$ cat src/rtl/proj_residual_writer_pkg.sv
// Shared parameters, destination names and FSM encoding for the residual receive path.
package proj_residual_writer_pkg;

   localparam int NDEST  = 12;
   localparam int DATA_W = 54;
   localparam int ADDR_W = 6;
   localparam int PAGE_W = 3;
   localparam int DEST_W = 4;
   localparam int WA_W   = PAGE_W + ADDR_W;

   localparam logic [ADDR_W-1:0] CNT_MAX = {ADDR_W{1'b1}};

   typedef enum logic [DEST_W-1:0] {
      L1L2_1 = 4'd0, L1L2_2 = 4'd1, L1L2_3 = 4'd2,  L1L2_4 = 4'd3,
      L3L4_1 = 4'd4, L3L4_2 = 4'd5, L3L4_3 = 4'd6,  L3L4_4 = 4'd7,
      L5L6_1 = 4'd8, L5L6_2 = 4'd9, L5L6_3 = 4'd10, L5L6_4 = 4'd11
   } dest_e;

   typedef enum logic [1:0] {
      ST_IDLE  = 2'd0,
      ST_RUN   = 2'd1,
      ST_FLUSH = 2'd2
   } state_e;

endpackage

$ cat src/rtl/proj_residual_writer_counter.sv
// Per-destination saturating item counter; clear with a simultaneous increment yields 1.
module residual_wr_counter
   import proj_residual_writer_pkg::*;
(
   input  logic              clk,
   input  logic              reset_n,
   input  logic              clear,
   input  logic              inc,
   output logic              full,
   output logic [ADDR_W-1:0] count,
   output logic [ADDR_W-1:0] count_next
);

   assign full = (count == CNT_MAX);

   // Next count: clear wins, increment holds at the all-ones ceiling
   always_comb begin
      count_next = count;
      if (clear) begin
         count_next = inc ? ADDR_W'(1) : ADDR_W'(0);
      end else if (inc && !full) begin
         count_next = count + ADDR_W'(1);
      end else begin
         count_next = count;
      end
   end

   // Count register
   always_ff @(posedge clk or negedge reset_n) begin
      if (!reset_n) begin
         count <= {ADDR_W{1'b0}};
      end else begin
         count <= count_next;
      end
   end

endmodule

$ cat src/rtl/proj_residual_writer.sv
// Writes returned residual words into per-destination paged memories and publishes
// per-destination item counts at the end of every BX.
module proj_residual_writer
   import proj_residual_writer_pkg::*;
(
   input  logic                    clk,
   input  logic                    reset_n,
   input  logic                    start,
   input  logic [PAGE_W-1:0]       BX,
   input  logic                    in_valid,
   input  logic [DEST_W-1:0]       in_dest,
   input  logic [DATA_W-1:0]       in_data,
   input  logic                    in_last,
   output logic [NDEST-1:0]        wr_en,
   output logic [NDEST*WA_W-1:0]   wr_addr,
   output logic [DATA_W-1:0]       wr_data,
   output logic [NDEST*ADDR_W-1:0] nitems,
   output logic                    done,
   output logic                    overflow,
   output logic                    bad_dest
);

   state_e                    state_r;
   logic [PAGE_W-1:0]         page_r;
   logic [PAGE_W-1:0]         page_s;
   logic                      valid_s;
   logic                      ovf_s;
   logic                      bad_s;
   logic [NDEST-1:0]          dec_s;
   logic [NDEST-1:0]          full_s;
   logic [NDEST-1:0]          wr_s;
   logic [NDEST*ADDR_W-1:0]   cnt_s;
   logic [NDEST*ADDR_W-1:0]   cnt_nxt_s;
   logic [NDEST*WA_W-1:0]     widx_s;

   // Acceptance, destination decode and drop classification
   always_comb begin
      valid_s = in_valid && (start || (state_r == ST_RUN));
      page_s  = start ? BX : page_r;
      dec_s   = {NDEST{1'b0}};
      wr_s    = {NDEST{1'b0}};
      widx_s  = {(NDEST*WA_W){1'b0}};
      for (int d = 0; d < NDEST; d++) begin
         dec_s[d] = (in_dest == DEST_W'(d));
         // a starting BX has freshly cleared counters, so nothing is full yet
         wr_s[d]  = valid_s && dec_s[d] && (start || !full_s[d]);
         widx_s[d*WA_W +: WA_W] = {page_s, start ? {ADDR_W{1'b0}} : cnt_s[d*ADDR_W +: ADDR_W]};
      end
      ovf_s = valid_s && !start && |(dec_s & full_s);
      bad_s = valid_s && !(|dec_s);
   end

   for (genvar g = 0; g < NDEST; g++) begin : g_cnt
      residual_wr_counter u_cnt (
         .clk        (clk),
         .reset_n    (reset_n),
         .clear      (start),
         .inc        (wr_s[g]),
         .full       (full_s[g]),
         .count      (cnt_s[g*ADDR_W +: ADDR_W]),
         .count_next (cnt_nxt_s[g*ADDR_W +: ADDR_W])
      );
   end

   // BX sequencing FSM and count publication
   always_ff @(posedge clk or negedge reset_n) begin
      if (!reset_n) begin
         state_r <= ST_IDLE;
         done    <= 1'b0;
         nitems  <= {(NDEST*ADDR_W){1'b0}};
      end else begin
         done <= 1'b0;
         case (state_r)
            ST_IDLE: begin
               state_r <= start ? ST_RUN : ST_IDLE;
            end
            ST_RUN: begin
               if (start) begin
                  done    <= 1'b1;
                  nitems  <= cnt_s;
                  state_r <= ST_RUN;
               end else if (in_last) begin
                  // publish including the word accepted alongside in_last
                  done    <= 1'b1;
                  nitems  <= cnt_nxt_s;
                  state_r <= ST_FLUSH;
               end else begin
                  state_r <= ST_RUN;
               end
            end
            ST_FLUSH: begin
               state_r <= start ? ST_RUN : ST_IDLE;
            end
            default: begin
               state_r <= ST_IDLE;
            end
         endcase
      end
   end

   // Write port, page latch and per-BX sticky flags
   always_ff @(posedge clk or negedge reset_n) begin
      if (!reset_n) begin
         wr_en    <= {NDEST{1'b0}};
         wr_addr  <= {(NDEST*WA_W){1'b0}};
         wr_data  <= {DATA_W{1'b0}};
         page_r   <= {PAGE_W{1'b0}};
         overflow <= 1'b0;
         bad_dest <= 1'b0;
      end else begin
         wr_en  <= wr_s;
         page_r <= page_s;
         if (|wr_s) begin
            wr_data <= in_data;
         end else begin
            wr_data <= wr_data;
         end
         for (int d = 0; d < NDEST; d++) begin
            if (wr_s[d]) begin
               wr_addr[d*WA_W +: WA_W] <= widx_s[d*WA_W +: WA_W];
            end else begin
               wr_addr[d*WA_W +: WA_W] <= wr_addr[d*WA_W +: WA_W];
            end
         end
         overflow <= (start ? 1'b0 : overflow) | ovf_s;
         bad_dest <= (start ? 1'b0 : bad_dest) | bad_s;
      end
   end

endmodule
$ cat config.mk
export PLATFORM = asap7
export DESIGN_NAME = proj_residual_writer
export DESIGN_NICKNAME = d
export VERILOG_FILES = /design/src/rtl/proj_residual_writer_pkg.sv /design/src/rtl/proj_residual_writer_counter.sv /design/src/rtl/proj_residual_writer.sv
export SDC_FILE = /design/constraint.sdc
export NUM_CORES = 1
export LEC_CHECK = 0
export BUFFER_PORTS_ARGS = -buffer_cell BUFx2_ASAP7_75t_R
export CORE_MARGIN = 0.5
export CORE_UTILIZATION = 25
export CORNER = TC
export CTS_BUF_LIST = BUFx8_ASAP7_75t_R
export DETAILED_ROUTE_END_ITERATION = 10
export GPL_ROUTABILITY_DRIVEN = 0
export PLACE_DENSITY = 0.55
export SYNTH_ARGS = -nofsm -noshare
export SYNTH_HDL_FRONTEND = slang
export SYNTH_SLANG_ARGS = --single-unit
$ cat constraint.sdc
# times in ps, capacitances in fF
create_clock -name clk -period 521 [get_ports clk]
set_clock_uncertainty 10 [all_clocks]
set_input_delay 78.15 -clock clk [delete_from_list [all_inputs] [get_ports clk]]
set_output_delay 78.15 -clock clk [all_outputs]
set_load 10 [all_outputs]
After elaboration in Yosys (flattened, before gate mapping)
Cells that the tools add are included.
- add/subtract/negate cells: 12
- equal/unequal tests: 25
- muxes and demuxes: 60
- bitwise logic cells: 3
- reductions and logical operators: 75
- operator list (kind ; count):
    $mux W6 ; 36
    $mux W72 ; 2
    $add A6 B1 Y6 const B ; 12
    $eq A6 B6 Y1 const B ; 12
    $logic_and A1 B1 Y1 ; 40
    $reduce_or A12 Y1 ; 3
    $mux W1 ; 18
    $eq A4 B3 Y1 const B ; 4
    $eq A4 B4 Y1 const B ; 4
    $logic_not A1 Y1 ; 14
    $logic_or A1 B1 Y1 ; 13
    $and A12 B12 Y12 ; 1
    $eq A4 B2 Y1 const B ; 2
    $eq A4 B1 Y1 const B ; 1
    $logic_not A4 Y1 ; 1
    $mux W2 ; 2
    $pmux W2 S2 ; 1
    $mux W3 ; 1
    $eq A2 B1 Y1 const B ; 1
    $eq A2 B2 Y1 const B ; 1
    $logic_not A2 Y1 ; 1
    $or A1 B1 Y1 ; 2
    $reduce_and A2 Y1 ; 1
    $reduce_bool A2 Y1 ; 1
    $reduce_or A2 Y1 ; 1
- register bits after elaboration: 326
- output and inout port bits: 249
- word-level logic and storage cells: 207

Longest topological paths before layout
- depth in word-level cells: 10
- mapped depth: 11
- mapped depth without buffers: 8

Hierarchy
Synthesis repeated with hierarchy kept, for this count alone.
- cells, all modules: 1779
- area total of the unflattened synthesis: 239.039 µm²
- modules (own cells, without submodules) (module ; times used ; cells each ; area an instance (µm²) ; sequential area each (µm²)):
    proj_residual_writer ; 1 ; 1347 ; 181.652 ; 96.286
    residual_wr_counter ; 12 ; 36 ; 4.782 ; 2.274

Worst setup path after synthesis
No wires, ideal clock.
- path kind: input -> register
- start point: input port in_dest[3]
- end point: register wr_data[10]
- setup time: 23.0 ps
- arrival time: 367.1 ps
- data required time: 488.0 ps
- path slack: 120.9 ps
- cell stages on the path: 11
- path buffers: 3
- cells stage by stage: BUFx2 NOR2x1 AND2x2 AND3x1 NAND2x2 INVx2 OR4x1 BUFx6f BUFx3 OR4x1 OAI21x1
- cells in the longest elaborated chain, start to end: 4
- ends and longest elaborated chain (element ; RTL line ; text):
    start: declaration ; proj_residual_writer.sv:11 ; input logic [DEST_W-1:0] in_dest,
    $eq A4 B1 Y1 (tied with other cells) ; proj_residual_writer.sv:44 ; dec_s[d] = (in_dest == DEST_W'(d));
    $logic_and A1 B1 Y1 (2 in series) ; proj_residual_writer.sv:46 ; wr_s[d] = valid_s && dec_s[d] && (start || !full_s[d]);
    $reduce_or A12 Y1 * ; proj_residual_writer.sv:113 ; if (|wr_s) begin
    end signal: assignment ; proj_residual_writer.sv:106 ; wr_data <= {DATA_W{1'b0}};
    end signal: assignment ; proj_residual_writer.sv:114 ; wr_data <= in_data;
    end signal: assignment ; proj_residual_writer.sv:116 ; wr_data <= wr_data;
    end: declaration ; proj_residual_writer.sv:16 ; output logic [DATA_W-1:0] wr_data,
Mark *: on every way between the ends. The rest lies on a longest branch, timed or not.
A chain may end at the register's enable or synchronous reset.

Worst setup path after layout
- start point: register g_cnt[5].u_cnt.count[0]
- end point: register wr_data[26]
- cells in the longest elaborated chain, start to end: 5
- ends and longest elaborated chain (element ; RTL line ; text):
    start: declaration ; proj_residual_writer_counter.sv:10 ; output logic [ADDR_W-1:0] count,
    start signal: assignment ; proj_residual_writer_counter.sv:31 ; count <= {ADDR_W{1'b0}};
    start signal: assignment ; proj_residual_writer_counter.sv:33 ; count <= count_next;
    $eq A6 B6 Y1 ; proj_residual_writer_counter.sv:14 ; assign full = (count == CNT_MAX);
    $logic_not A1 Y1 ; proj_residual_writer.sv:46 ;
    $logic_or A1 B1 Y1 ; proj_residual_writer.sv:46 ;
    $logic_and A1 B1 Y1 ; proj_residual_writer.sv:46 ;
    $reduce_or A12 Y1 ; proj_residual_writer.sv:113 ;
No other way between the ends.

==> impl_metrics.yaml <==
status:
  outcome: "finished clean"
global_route:
  grt_overflow: 0
  grt_max_degree: 93
  grt_pass1_vias: 15800
  grt_pass1_wl_mm: 9.50
  grt.total_usage: 0.0755
critical_path:
  cp_max_fo: 34
  reg2reg_depth: 8
  worstSetupStartpointType: "flop"
  crit_arrival_ps: 514
  crit_required_ps: 573
  endpoint_kind: "flop"
  worstSetupPathType: "reg2reg"
floorplanning:
  die_y_um: 31.8
  rows: 113
  die_area_um2: 1010
  core_area_um2: 937
  start_util: 0.253
  die_w_um: 31.8
  io_pins: 315
flow_run:
  maxCapViolCount: 0
yosys:
  ys_types: 40
  seq_area_frac_synth: 0.521
  synth_comb_area_leader: "simple AND/OR/NAND/NOR gates"
  synth-seq-cells: 326
  synth_xor_area_frac: 0.0331
  synthSimpleGateAreaFrac: 0.172
  synth_cells: 1609
  synth-compound-area-share: 0.165
  syn_area_um2: 237
  yosys_warnings: 1
  syn-mean-instance-area_um2: 0.147
  synthAdderAreaFrac: 0
pwr:
  swShare: 0.445
  intPower_mw: 1.35
  ir_drop_uv: 2720
  power.net_switching_mw: 1.08
  finalPower_mw: 2.43
  powerDensity_nw_per_um2: 8360
  seq_power_share: 0.334
  combPwrFrac: 0.404
  clockPowerShare: 0.262
  p_leak_nw: 192
timing:
  whs_ps: 10.7
  setup_viol_count_final: 0
  min_period_ps: 462
  rsz0062_at_grt: "false"
  worstMarginPinSlew_ps: 171
  period_share: 0.887
  slew_headroom: 0.466
  finalMaxSlewViolations: 0
  tns_ps: 0
  max_freq_mhz: 2160
  finalHoldViolCount: 0
worst_hold_path:
  min_path_cells: 3
  hold_path_class: "in2reg"
placement:
  dpl.hpwl_mm: 4.72
  place_area_um2: 276
  dp.cells: 2438
  io_buffers: 314
routing:
  routed_via_density: 6.70
  drt_wl_total_mm: 6.45
  drc: 0
  drt_iter0_markers: 495
  avgRoutedWirePerCell_um: 2.51
  final_antenna_net_count: 0
  first_pass_iters: 4
  vias: 17200
cts:
  htreeDepth: 2
  path_clk_slew_ps: 14
  clk_latency_ps: 88
  cts_tree: "built"
  cts_root_buf: "BUFx8"
  cts_sinks: 326
  cts_resized: 0
  ctsLongestPathBuffers: 3
  cts_made_buffers: 43
finish:
  multi_input_area_um2: 87.7
  regArea_um2: 124
  nFillCells: 4363
  nNetsFinal: 2321
  stdcell_area_um2: 290
  drive_gt1_frac: 0.292
  area_growth_pct: 22.3
  final_cells: 2568
  antenna-diode-count: 0
## per-stage QoR
step                      worst slack, ps  utilization
after global placement               64.1        0.294
after global routing                 47.9        0.309
after detailed placement             53.7        0.294
after CTS                            64.9        0.309
after floorplan                       121            -
final                                58.7        0.309
## registers in the layout (all words and copies together), names as in the netlist, 2 cells and up
name	flops
wr_data	54
page_r	3
wr_addr	108
nitems	72
g_cnt.u_cnt.count	72
state_r	2
wr_en	12
## critical path: stages, from the launching register on
cell and delay, ps:
DFFASRHQNx1 84, OR5x1 75, NOR2x2 30, AO21x2 35, INVx1 14, OR4x1 59
BUFx3 53, OR4x1 53, OAI21x1 11
## per-layer routing
layer | routed length (um) | global-route usage | up-vias
M4 | 673 | 0.0267 | 189
M5 | 195 | 0.0153 | 0
M7 | 0 | 0 | -
M3 | 3030 | 0.147 | 990
M6 | 0 | 0 | 0
M2 | 2560 | 0.182 | 9840
M1 | - | - | 6179
## power groups by stage
stage,sequential [mW],clock (mW),combinational (mW)
floorplan,0.807,0,0.768
global placement,0.821,0,0.977
detailed placement,0.823,0,0.980
CTS,0.810,0.648,0.989
global route,0.817,0.676,1.02
finish,0.810,0.636,0.980
## cells by family (layout without fill, tap and decap cells)
group / after synthesis / count (layout)
other cells: 1 / 326
xor+xnor: 49 / 49
compound gates: 338 / 338
buf+inv: 465 / 816
simple gates: 430 / 430
flops: 326 / 326
## area by class of cell
cell class,instances,area share
sequential,326,0.426
multi-input combinational,817,0.302
clock buffer,54,0.0326
clock inverter,21,0.00367
inverter,329,0.0500
timing repair buffer,412,0.108
tie,326,0.0492
tap,283,0.0285
## worst paths after layout
kind / from / endpoint / slack (ps)
setup / recovery: g_cnt[5].u_cnt.count[0] / wr_data[26] / 59
hold / removal: in_last / state_r[0] / 11
setup reg to reg: g_cnt[5].u_cnt.count[0] / wr_data[26] / 59
hold reg to reg: wr_addr[81] / wr_addr[81] / 47
max in group asynchronous: reset_n / wr_addr[5] / 333
min in group asynchronous: reset_n / wr_addr[61] / 13
## Yosys cell counts (all sizes together)
master | n | area (um^2)
OA31 | 5 | 1.09
AO221 | 1 | 0.146
OA21 | 35 | 3.57
OR4 | 97 | 9.90
NAND3 | 1 | 0.160
XOR2 | 38 | 6.09
OAI22 | 55 | 8.02
OR3 | 61 | 5.34
AND4 | 16 | 1.63
AO32 | 3 | 0.350
AND3 | 41 | 3.59
NOR3 | 8 | 1.41
AOI22 | 6 | 0.875
NOR2 | 82 | 7.23
AOI21 | 28 | 3.27
BUF | 136 | 11.4
OA22 | 6 | 0.875
OR2 | 36 | 3.15
INV | 329 | 14.4
OR5 | 17 | 1.98
XNOR2 | 11 | 1.76
OAI21 | 96 | 11.2
DFFASRHQN | 326 | 124
AO21 | 87 | 7.63
AOI211 | 1 | 0.175
NAND2 | 29 | 2.65
OA33 | 1 | 0.146
OA211 | 12 | 1.40
AO22 | 1 | 0.131
AND2 | 42 | 3.67
TIEHI | 1 | 0.0437
OA221 | 1 | 0.233
## placed cells by master, fill, tap and decap left out, types with 4 or more instances in the layout
cell type      n
OA31x2         5
NOR2x1        81
AND4x1        16
INVx1        341
BUFx8         55
AOI21x1       28
TIEHIx1      326
NOR3x1         7
OR3x1         61
AND3x1        41
OA21x2        35
OR5x1         17
INVx2          4
OA211x2       12
BUFx2        367
AO21x1        86
AND2x2        42
AOI22x1        6
OR2x2         36
OA22x2         6
OR4x1         97
XNOR2x2       11
DFFASRHQNx1  326
NAND2x1       27
BUFx3         37
OAI21x1       96
BUFx6f         6
XOR2x2        38
OAI22x1       55
## timing repair
action,CTS,global route
endpoints found under the hold margin,57,0
hold buffers,55,0
setup buffers,0,0
No activity file was read; power rests on OpenSTA's default activity.
